$ cat src/rtl/downcounter.sv
// Watchdog reset generator: fires a fixed-length reset pulse after
// RST_LMT consecutive WDFAIL-high edges. Optional WDFAIL_SYNC_EN macro.
module downcounter #(
   parameter int CNT_W         = 8,
   parameter int RST_PULSE_LEN = 4
) (
   input  logic             CLK,
   input  logic             RST_N,
   input  logic             WDFAIL,
   input  logic [CNT_W-1:0] RST_LMT,
   output logic             RSTOUT
);

   localparam int PW = (RST_PULSE_LEN > 1) ? $clog2(RST_PULSE_LEN) : 1;
   localparam logic [PW-1:0]    PLOAD = PW'(RST_PULSE_LEN - 1);
   localparam logic [CNT_W-1:0] ONE   = CNT_W'(1);

   typedef enum logic [1:0] {
      IDLE,
      COUNT,
      FIRE,
      HOLDOFF
   } state_t;

   state_t           state_q, state_d;
   logic [CNT_W-1:0] cnt_q, cnt_d;
   logic [PW-1:0]    pcnt_q, pcnt_d;
   logic             rstout_q, rstout_d;
   logic [CNT_W-1:0] lim;
   logic             wd;

`ifdef WDFAIL_SYNC_EN
   logic sync1_q, sync2_q;

   // Two-flop synchronizer for the asynchronous watchdog input
   always_ff @(posedge CLK or negedge RST_N) begin
      if (!RST_N) begin
         sync1_q <= 1'b0;
         sync2_q <= 1'b0;
      end else begin
         sync1_q <= WDFAIL;
         sync2_q <= sync1_q;
      end
   end

   assign wd = sync2_q;
`else
   assign wd = WDFAIL;
`endif

   // Limit of zero is treated as one so the pulse still needs a high sample
   assign lim = (RST_LMT == '0) ? ONE : RST_LMT;

   // Next-state, counter and pulse-length logic
   always_comb begin
      state_d = state_q;
      cnt_d   = cnt_q;
      pcnt_d  = pcnt_q;
      unique case (state_q)
         IDLE: begin
            if (wd) begin
               cnt_d = lim - ONE;
               if (lim == ONE) begin
                  state_d = FIRE;
                  pcnt_d  = PLOAD;
               end else begin
                  state_d = COUNT;
               end
            end
         end
         COUNT: begin
            if (!wd) begin
               state_d = IDLE;
               cnt_d   = '0;
            end else if (cnt_q != '0) begin
               cnt_d = cnt_q - ONE;
               if (cnt_q == ONE) begin
                  state_d = FIRE;
                  pcnt_d  = PLOAD;
               end
            end
         end
         FIRE: begin
            if (pcnt_q == '0) begin
               state_d = HOLDOFF;
            end else begin
               pcnt_d = pcnt_q - 1'b1;
            end
         end
         HOLDOFF: begin
            if (!wd) begin
               state_d = IDLE;
            end
         end
         default: begin
            state_d = IDLE;
         end
      endcase
      rstout_d = (state_d == FIRE);
   end

   // State, counters and the glitch-free reset output flop
   always_ff @(posedge CLK or negedge RST_N) begin
      if (!RST_N) begin
         state_q  <= IDLE;
         cnt_q    <= '0;
         pcnt_q   <= '0;
         rstout_q <= 1'b0;
      end else begin
         state_q  <= state_d;
         cnt_q    <= cnt_d;
         pcnt_q   <= pcnt_d;
         rstout_q <= rstout_d;
      end
   end

   assign RSTOUT = rstout_q;

endmodule

$ cat config.mk
export PLATFORM = ihp-sg13g2
export DESIGN_NAME = downcounter
export DESIGN_NICKNAME = d
export VERILOG_FILES = /design/src/rtl/downcounter.sv
export SDC_FILE = /design/constraint.sdc
export NUM_CORES = 1
export LEC_CHECK = 0
export BUFFER_PORTS_ARGS = -buffer_cell sg13g2_buf_2
export CORE_MARGIN = 24
export CORE_UTILIZATION = 40
export DETAILED_ROUTE_END_ITERATION = 16
export REMOVE_ABC_BUFFERS = 1
export SYNTH_ARGS = -nofsm -noshare
export SYNTH_HDL_FRONTEND = slang
export SYNTH_SLANG_ARGS = --single-unit
$ cat constraint.sdc
create_clock -name CLK -period 0.87 [get_ports CLK]
set_input_delay 0 -clock CLK [delete_from_list [all_inputs] [get_ports CLK]]
set_output_delay 0 -clock CLK [all_outputs]
set_load 0.01 [all_outputs]
==> run metrics, run 1 <==
status=finished with violations; failing checks=negative setup slack; fin crit share=119%; crit path launch=cnt_q[1]$_DFFE_PN0P_; drt via density=6.31; row count=16; relative slew slack=92.6%; final hold violation count=0; Worst-Skew Late Latency=0.17 ns; share of layout cells above drive strength 1=21.2%; cells along the critical path=or3_1, nor3_2, a21o_2, buf_2, a21oi_1, a21o_1; Final Cell Area=2120 sq um; mapped cell area=1710 sq um; RSZ-0062 raised after global routing=yes; final WL=3790 um; Post-Synthesis Cells=119; post-layout minimum cycle time=1.04 ns; clock sinks=13; CTS Buf Count=3; FILL cells=241; TritonCTS clock tree=built; Worst Max-Slew Pin Slew=0.185 ns; slowest CP cell=dfrbpq_2; WS Path Type=reg -> reg; Routability Congestion=0.497; FF-to-FF path depth=6; Root Buffer=buf_2; initial core utilization=43.4%; GRT overflow=0; f_max=965 MHz; pins over their fanout limit=0; first-pass GRT wire length=6120 um; Tapcell Cnt=0; Die X=113 um; Final Util=53.7%; Power, Total=2.95 mW; P_leak=122 nW; I/O Pins=12; DRC viols=0; n_diodes=0; Core ar.=3950 sq um; vias in the first global route=1063; startpoint types=flip-flop; Layout area overhead=23.8%; GR Util All Layers=4.19%; Die Area=12900 sq um; YS warnings=1; final worst slack=-0.166 ns; nets@finish=182; vias=1073; Place WS=-0.142 ns; Starting DRT DRC Count=109; Final setup viols=13; crit-path max FO=5; Seq cells post-synth=13; wire length per cell=22.3 um; Max Slew Vio Count=0; post-synthesis sequential area ratio=37.2%; Buffers on Ports=11; MaxCap Viol Count=0; die height=113 um; Largest stage delay, worst path=0.21 ns; H-tree Lvls=1; DP Area=1980 sq um; setup slack, reg-to-reg=-0.17 ns; Worst Hold Class=in -> async; Worst Setup End Kind=flip-flop; Peak VDD IR=8290 uV; Worst Path Required=0.94 ns; Netlist cell types=26; pin count of the biggest net entering global routing=9; DP Wirelength=2840 um; Pwr per Cell Area=1390 nW/um^2; Clock Tree Buf Depth=2; crit path DAT=1.11 ns; cts hold-fix bufs=0; ANT nets after route=0; clk slew on worst S/H paths=0.08 ns; initial antenna violation count=0; Clock Skews=0.000683 ns; worst r2r dst=cnt_q[1]$_DFFE_PN0P_; first drt pass iteration count=4; syn_area_per_cell=14.4 sq um; worst r2r src=cnt_q[1]$_DFFE_PN0P_
==> critical path, delay by kind of cell (launching register included) <==
kind	cells	cell delay (ns)
compound gates	3	0.33
simple gates	2	0.29
flops	1	0.21
buf+inv	1	0.11
==> flip-flops by register name (all words and copies together) (netlist names) <==
register	cells
cnt_q	8
pcnt_q	2
state_q	2
RSTOUT	1
==> power breakdown <==
group | internal [mW] | total (mW) | switching (mW)
Combinational | 0.688 | 1.41 | 0.718
Sequential | 1.21 | 1.34 | 0.132
Clock | 0.0730 | 0.200 | 0.127
==> layer usage <==
metal / wire (um) / GRT usage, % / up-vias
Metal5: 0 / 0 / -
Metal4: 175 / 0 / 0
Metal3: 1770 / 6.89 / 42
Metal2: 1850 / 10.3 / 489
Metal1: - / - / 542
==> Yosys cell counts <==
| cell | instances | area [sq um] |
|---|---|---|
| nand3b_1 | 1 | 12.7 |
| or2_1 | 2 | 18.1 |
| a21oi_1 | 11 | 99.8 |
| buf_16 | 1 | 45.4 |
| a22oi_1 | 6 | 65.1 |
| a21o_2 | 1 | 14.5 |
| a21o_1 | 4 | 50.8 |
| nand2b_2 | 1 | 14.5 |
| nor3_2 | 4 | 65.3 |
| and2_1 | 3 | 27.2 |
| nand2b_1 | 5 | 45.4 |
| nand3_1 | 2 | 18.1 |
| nand2_1 | 7 | 50.8 |
| nor3_1 | 3 | 27.2 |
| nor4_2 | 1 | 21.8 |
| dfrbpq_1 | 13 | 637 |
| or3_1 | 3 | 38.1 |
| buf_8 | 1 | 23.6 |
| nor2_1 | 13 | 94.3 |
| mux2_1 | 2 | 36.3 |
| nor2b_1 | 1 | 9.07 |
| nor2b_2 | 1 | 12.7 |
| and4_1 | 1 | 14.5 |
| inv_1 | 7 | 38.1 |
| o21ai_1 | 22 | 200 |
| nor4_1 | 3 | 32.7 |
==> layout make-up <==
class | instances | area [sq um] | share of cell area (%)
Timing Repair Buffer | 49 | 439 | 20.7
Multi-Input combinational cell | 97 | 969 | 45.7
Clock buffer | 3 | 27.2 | 1.28
Clock inverter | 1 | 5.44 | 0.257
Sequential cell | 13 | 642 | 30.3
Inverter | 7 | 38.1 | 1.80
==> cell usage in the layout, fill, tap and decap left out, types with 2 or more instances in the layout <==
| master | n |
|---|---|
| nand2b_1 | 5 |
| mux2_1 | 2 |
| o21ai_1 | 22 |
| nor2_1 | 13 |
| dfrbpq_1 | 10 |
| a22oi_1 | 6 |
| dfrbpq_2 | 3 |
| nor3_2 | 4 |
| buf_2 | 22 |
| nor3_1 | 3 |
| or2_1 | 2 |
| and2_1 | 3 |
| nand2_1 | 7 |
| a21oi_1 | 11 |
| buf_1 | 27 |
| inv_1 | 8 |
| or3_1 | 3 |
| nand3_1 | 2 |
| nor4_1 | 3 |
| a21o_1 | 4 |
| buf_8 | 3 |
==> kinds of logic after synthesis <==
family                 Yosys count  share of synthesized area, %
AND/OR/NAND/NOR                 51                          29.3
flip-flops                      13                          37.2
buffers and inverters            9                          6.25
multiplexers                     2                          2.12
AO/OA/AOI/OAI                   44                          25.1
==> how the worst max path moves through the flow <==
stage,endpoint,slack [ns]
finish,cnt_q[1]$_DFFE_PN0P_,-0.17
floorplan,cnt_q[1]$_DFFE_PN0P_,-0.11
global route,cnt_q[7]$_DFFE_PN0P_,-0.25
detailed placement,cnt_q[2]$_DFFE_PN0P_,-0.14
CTS,state_q[0]$_DFF_PN0_,-0.13
global placement,cnt_q[2]$_DFFE_PN0P_,-0.11
==> what timing repair did <==
item	in CTS	in global routing
setup buffers	7	2
gates resized for setup	7	2
setup endpoints to repair	13	13
pin swaps	11	4
==> metrics by stage <==
step                TNS [ns]  hold slack, ns  cells
global route           -2.53          0.0385    170
CTS                    -1.15          0.0491    168
floorplan             -0.510          0.0970    117
detailed placement     -1.22           0.230    157
global placement      -0.949           0.226    157
finish                 -1.62          0.0482    170
(Power assumes the default switching activity.)
==> run 2: changes to the inputs <==
SKIP_LAST_GASP = 1   (was not set)
==> run 2 against run 1 <==
Effect of this change: the flow still finishes with violations (negative setup slack); clock skew about the same; critical path depth stayed put; clock-buffer cell count unchanged; combinational power is essentially flat; maximum frequency increased by 0.29%; design area hardly changed; largest cell class unchanged; largest power group unchanged.
==> run metrics, run 2 (synthesis results as in run 1) <==
n_diodes=0 (unchanged); vias in the first global route=1063 (unchanged); status=finished with violations (unchanged); slowest CP cell=dfrbpq_2 (unchanged); max reg flops=8 (unchanged); Peak VDD IR=7280 uV (was 8290 uV); initial antenna violation count=0 (unchanged); commonest cells after routing, fill and taps aside=buf_1, o21ai_1, buf_2, nor2_1, a21oi_1 (unchanged); relative slew slack=92.6% (unchanged); WS Path Type=reg -> reg (unchanged); DP Wirelength=2840 um (unchanged); f_max=968 MHz (was 965 MHz); crit-path max FO=5 (unchanged); Worst-Skew Late Latency=0.17 ns (about the same); fin crit share=119% (about the same); pin count of the biggest net entering global routing=9 (unchanged); share of layout cells above drive strength 1=20.6% (was 21.2%); clock sinks=13 (unchanged); DR WL Metal3=1750 um (was 1770 um); Final setup viols=13 (unchanged); Metal2 Wirelength=1860 um (was 1850 um); Buffers on Ports=11 (unchanged); P_leak=121 nW (was 122 nW); Root Buffer=buf_2 (unchanged); final worst slack=-0.163 ns (was -0.166 ns); Final Cell Area=2120 sq um (about the same); drt via density=6.34 (was 6.31); I/O Pins=12 (unchanged); final hold violation count=0 (unchanged); hold slack=0.0491 ns (was 0.0482 ns); vias=1078 (was 1073); Largest regs=cnt_q (8), pcnt_q (2), state_q (2) (unchanged); critical path's top delay family=compound AO/OA/AOI/OAI gates (unchanged); TritonCTS clock tree=built (unchanged); Metal4 wire len=169 um (was 175 um); failing checks=negative setup slack (unchanged); Switch Pwr=977 uW (about the same); Clock Skews=0.000911 ns (was 0.000683 ns); FF-to-FF path depth=6 (unchanged); DP Area=1980 sq um (unchanged); crit path DAT=1.10 ns (was 1.11 ns); Buf/Inv on CP=1 (unchanged); Int Power=1.97 mW (about the same); RSZ-0062 raised after global routing=yes (unchanged); Reg with most FFs=cnt_q (unchanged); pins over their fanout limit=0 (unchanged); first drt pass iteration count=4 (unchanged); setup slack, reg-to-reg=-0.16 ns (was -0.17 ns); Largest stage delay, worst path=0.21 ns (about the same); Fin Setup TNS=-1.61 ns (was -1.62 ns); row count=16 (unchanged); worst r2r dst=cnt_q[1]$_DFFE_PN0P_ (unchanged); post-layout minimum cycle time=1.03 ns (was 1.04 ns); commonest non-fill, non-tap cell in the layout=buf_1 (unchanged); ANT nets after route=0 (unchanged); DRC viols=0 (unchanged); cells along the critical path=or3_1, nor3_2, a21o_2, buf_2, a21oi_1, a21o_1 (unchanged); Worst Setup End Kind=flip-flop (unchanged); final WL=3780 um (was 3790 um); H-tree Lvls=1 (unchanged); Power, Total=2.94 mW (was 2.95 mW); Core ar.=3950 sq um (unchanged); Clock Tree Buf Depth=2 (unchanged); Tapcell Cnt=0 (unchanged); worst r2r src=cnt_q[1]$_DFFE_PN0P_ (unchanged); die height=113 um (unchanged); switching share of power=33.2% (was 33.1%); initial core utilization=43.4% (unchanged); Pwr per Cell Area=1390 nW/um^2 (about the same); clk slew on worst S/H paths=0.08 ns (about the same); startpoint types=flip-flop (unchanged); Gate power share=47.6% (was 47.7%); Routability Congestion=0.497 (unchanged); CTS Buf Count=3 (unchanged); GRT overflow=0 (unchanged); Worst Hold Class=in -> async (unchanged); MaxCap Viol Count=0 (unchanged); Die X=113 um (unchanged); part of the power in the clock network=6.7% (was 6.8%); Starting DRT DRC Count=114 (was 109); GR Util All Layers=4.19% (unchanged); Die Area=12900 sq um (unchanged); Layout area overhead=23.7% (was 23.8%); first-pass GRT wire length=6120 um (unchanged); wire length per cell=22.2 um (was 22.3 um); Reg power frac=45.6% (was 45.5%); nets@finish=182 (unchanged); cts hold-fix bufs=0 (unchanged); Worst Max-Slew Pin Slew=0.185 ns (unchanged); Worst Path Required=0.94 ns (about the same); Max Slew Vio Count=0 (unchanged)
==> run 2: worst max path at each step <==
stage	from	cells after the start	slack, ns	end
6_report	cnt_q[1]$_DFFE_PN0P_	6	-0.16	cnt_q[1]$_DFFE_PN0P_
5_1_grt	cnt_q[1]$_DFFE_PN0P_	6	-0.25	cnt_q[7]$_DFFE_PN0P_
4_1_cts	cnt_q[3]$_DFFE_PN0P_	6	-0.13	state_q[0]$_DFF_PN0_
3_5_place_dp	cnt_q[5]$_DFFE_PN0P_	6	-0.14	cnt_q[2]$_DFFE_PN0P_
3_3_place_gp	cnt_q[5]$_DFFE_PN0P_	6	-0.11	cnt_q[2]$_DFFE_PN0P_
2_1_floorplan	cnt_q[4]$_DFFE_PN0P_	5	-0.11	cnt_q[1]$_DFFE_PN0P_
==> run 2: stage by stage <==
step	worst slack [ns]	util [%]	instances
after floorplan	-0.107	-	117
after global placement	-0.109	50.1	157
after detailed placement	-0.142	50.1	157
after CTS	-0.127	52.9	168
after global routing	-0.245	53.7	170
final	-0.163	53.7	170
==> run 2: final cells by class <==
| class | count | area (sq um) |
|---|---|---|
| repair buffers | 49 | 437 |
| clock buffers | 3 | 27.2 |
| fillers | 241 | 1830 |
| clock inverters | 1 | 5.44 |
| flip-flops and latches | 13 | 642 |
| multi-input cells | 97 | 969 |
| inverters | 7 | 38.1 |
==> run 2: power groups by stage <==
| stage | registers [mW] | clock network, mW | logic, mW |
|---|---|---|---|
| final | 1.34 | 0.199 | 1.40 |
| after global routing | 1.37 | 0.230 | 1.55 |
| after CTS | 1.34 | 0.201 | 1.30 |
| after detailed placement | 1.37 | 0 | 1.16 |
| after global placement | 1.35 | 0 | 1.13 |
| after floorplan | 1.35 | 0 | 0.652 |
==> run 2: what timing repair did <==
item | CTS | global route
endpoints found under the setup margin | 13 | 13
cloned | 0 | 0
setup buffers | 7 | 2
pin swaps | 11 | 4
gates resized for setup | 6 | 2
==> run 2: metal layers <==
layer	share of wire, %	GRT usage [%]	vias up
Metal1	-	-	542
Metal2	49	10.3	497
Metal3	46	6.89	39
Metal4	4.5	0	0
Metal5	0	0	-
==> run 3: changes to the inputs <==
clock period = 1 ns   (was 0.87 ns; I/O delays follow)
==> run 3 against run 2 <==
Effect of this change: the flow still finishes with violations (negative setup slack); die area unchanged; final cell count decreased by 7.1%; clock skew increased by 0.0013 ns; power decreased by 19%; global-route usage decreased by 0.46 points; register-to-register slack improved by 0.13 ns; clock power decreased by 15%; critical path depth unchanged; largest power group is now registers.
==> run metrics, run 3 (synthesis results as in run 1) <==
status=finished with violations (unchanged); final worst slack=-0.0343 ns (was -0.163 ns); Clock Tree Buf Depth=2 (unchanged); Routability Congestion=0.496 (was 0.497); Metal4 GRT Util=0% (unchanged); Reg with most FFs=cnt_q (unchanged); MaxCap Viol Count=0 (unchanged); Layout area overhead=16.8% (was 23.7%); max reg flops=8 (unchanged); CTS Buf Count=3 (unchanged); GR Util All Layers=3.73% (was 4.19%); cells along the critical path=or3_1, nor3_2, a21o_2, buf_2, a21oi_1, a21o_1 (unchanged); DRC viols=0 (unchanged); post-layout minimum cycle time=1.03 ns (about the same); Buf/Inv on CP=1 (unchanged); crit-path max FO=5 (unchanged); Power, Total=2.38 mW (was 2.94 mW); commonest cells after routing, fill and taps aside=o21ai_1, buf_1, buf_2, nor2_1, a21oi_1 (was buf_1, o21ai_1, buf_2, nor2_1, a21oi_1); n_diodes=0 (unchanged); Peak VDD IR=7150 uV (was 7280 uV); first drt pass iteration count=4 (unchanged); Worst Hold Class=in -> async (unchanged); wire length per cell=21.6 um (was 22.2 um); RSZ-0062 raised after global routing=yes (unchanged); TritonCTS clock tree=built (unchanged); die height=113 um (unchanged); initial antenna violation count=0 (unchanged); Die Area=12900 sq um (unchanged); failing checks=negative setup slack (unchanged); Worst-Skew Late Latency=0.17 ns (about the same); vias=1009 (was 1078); Reg area=642 sq um (unchanged); Final setup viols=5 (was 13); clock sinks=13 (unchanged); Core ar.=3950 sq um (unchanged); FILL cells=253 (was 241); fin crit share=103% (was 119%); Largest regs=cnt_q (8), pcnt_q (2), state_q (2) (unchanged); Buffers on Ports=11 (unchanged); Starting DRT DRC Count=77 (was 114); row count=16 (unchanged); Cells after DPL=145 (was 157); multi-input gate area in the final layout=973 sq um (was 969 sq um); Place WS=-0.000652 ns (was -0.142 ns); drt via density=6.39 (was 6.34); initial core utilization=43.4% (unchanged); f_max=967 MHz (was 968 MHz); Largest stage delay, worst path=0.21 ns (about the same); Worst Path Required=1.07 ns (was 0.94 ns); Worst Setup End Kind=flip-flop (unchanged); Final Non-Filler Cells=158 (was 170); Pwr per Cell Area=1190 nW/um^2 (was 1390 nW/um^2); Clock Skews=0.00224 ns (was 0.000911 ns); clk slew on worst S/H paths=0.08 ns (about the same); Tapcell Cnt=0 (unchanged); relative slew slack=91.2% (was 92.6%); first-pass GRT wire length=5490 um (was 6120 um); final WL=3410 um (was 3780 um); pins over their fanout limit=0 (unchanged); nets@finish=170 (was 182); WS Path Type=reg -> reg (unchanged); GR peak layer=Metal2 (unchanged); final hold violation count=0 (unchanged); GRT overflow=0 (unchanged); Fin Setup TNS=-0.0576 ns (was -1.61 ns); I/O Pins=12 (unchanged); ANT nets after route=0 (unchanged); hold slack=0.0451 ns (was 0.0491 ns); pin count of the biggest net entering global routing=9 (unchanged); Worst Max-Slew Pin Slew=0.221 ns (was 0.185 ns); share of layout cells above drive strength 1=19.0% (was 20.6%); crit path DAT=1.10 ns (about the same); GR Layer Usage Metal2=8.69% (was 10.3%); slowest CP cell=dfrbpq_2 (unchanged); Max Slew Vio Count=0 (unchanged); vias in the first global route=968 (was 1063); GR Util Metal3=6.46% (was 6.89%); startpoint types=flip-flop (unchanged); H-tree Lvls=1 (unchanged); DP Wirelength=2640 um (was 2840 um); critical path's top delay family=compound AO/OA/AOI/OAI gates (unchanged); P_leak=127 nW (was 121 nW); Root Buffer=buf_2 (unchanged); Die X=113 um (unchanged)
[run 3: changes by cell type in the layout (fill, tap and decap cells not counted), sizes merged]
cell,before,now
buf,52,40
[run 3: worst paths after layout]
check	startpoint	to	slack, ns	cells past startpoint
worst max-delay path	cnt_q[0]$_DFFE_PN0P_	cnt_q[1]$_DFFE_PN0P_	-0.03	6
worst min-delay path	RST_N	RSTOUT$_DFF_PN0_	0.05	1
worst max register to register	cnt_q[0]$_DFFE_PN0P_	cnt_q[1]$_DFFE_PN0P_	-0.03	6
worst min register to register	pcnt_q[0]$_DFFE_PN0P_	pcnt_q[0]$_DFFE_PN0P_	0.34	2
max in group asynchronous	RST_N	cnt_q[1]$_DFFE_PN0P_	0.67	2
min in group CLK	WDFAIL	state_q[0]$_DFF_PN0_	0.07	2
[run 3: metal layers]
| metal | vias up | wire length [um] |
|---|---|---|
| Metal3 | 34 | 1640 |
| Metal4 | 0 | 144 |
| Metal5 | - | 0 |
| Metal1 | 517 | - |
| Metal2 | 458 | 1630 |
[run 3: what timing repair did]
| item | in CTS | in global routing |
|---|---|---|
| pin swaps | 4 | 6 |
| setup endpoints to repair | 9 | 13 |
| gates resized for setup | 4 | 3 |
| hold buffers | 0 | 0 |
| setup buffers | 3 | 6 |
[run 3: layout make-up]
| class | instances | share of cell area (%) |
|---|---|---|
| sequential | 13 | 32.1 |
| multi-input combinational | 97 | 48.6 |
| clock buffer | 3 | 1.36 |
| inverter | 7 | 1.90 |
| clock inverter | 1 | 0.272 |
| timing repair buffer | 37 | 15.8 |
[run 3: stage by stage]
step,cell area [sq um],utilization [%]
2_1_floorplan,1640,-
3_3_place_gp,1870,47.4
3_5_place_dp,1870,47.4
4_1_cts,1940,49.1
5_1_grt,2000,50.7
6_report,2000,50.7
[run 3: power breakdown]
part | total, mW | internal (mW) | switching, mW
Combinational | 1.03 | 0.478 | 0.552
Sequential | 1.18 | 1.05 | 0.129
Clock | 0.169 | 0.0634 | 0.105
[run 3: worst register-to-register path, stage delays in order, from the launching register on]
cell      delay, ns
dfrbpq_2       0.21
or3_1          0.18
nor3_2         0.11
a21o_2         0.16
buf_2          0.11
a21oi_1        0.04
a21o_1         0.11
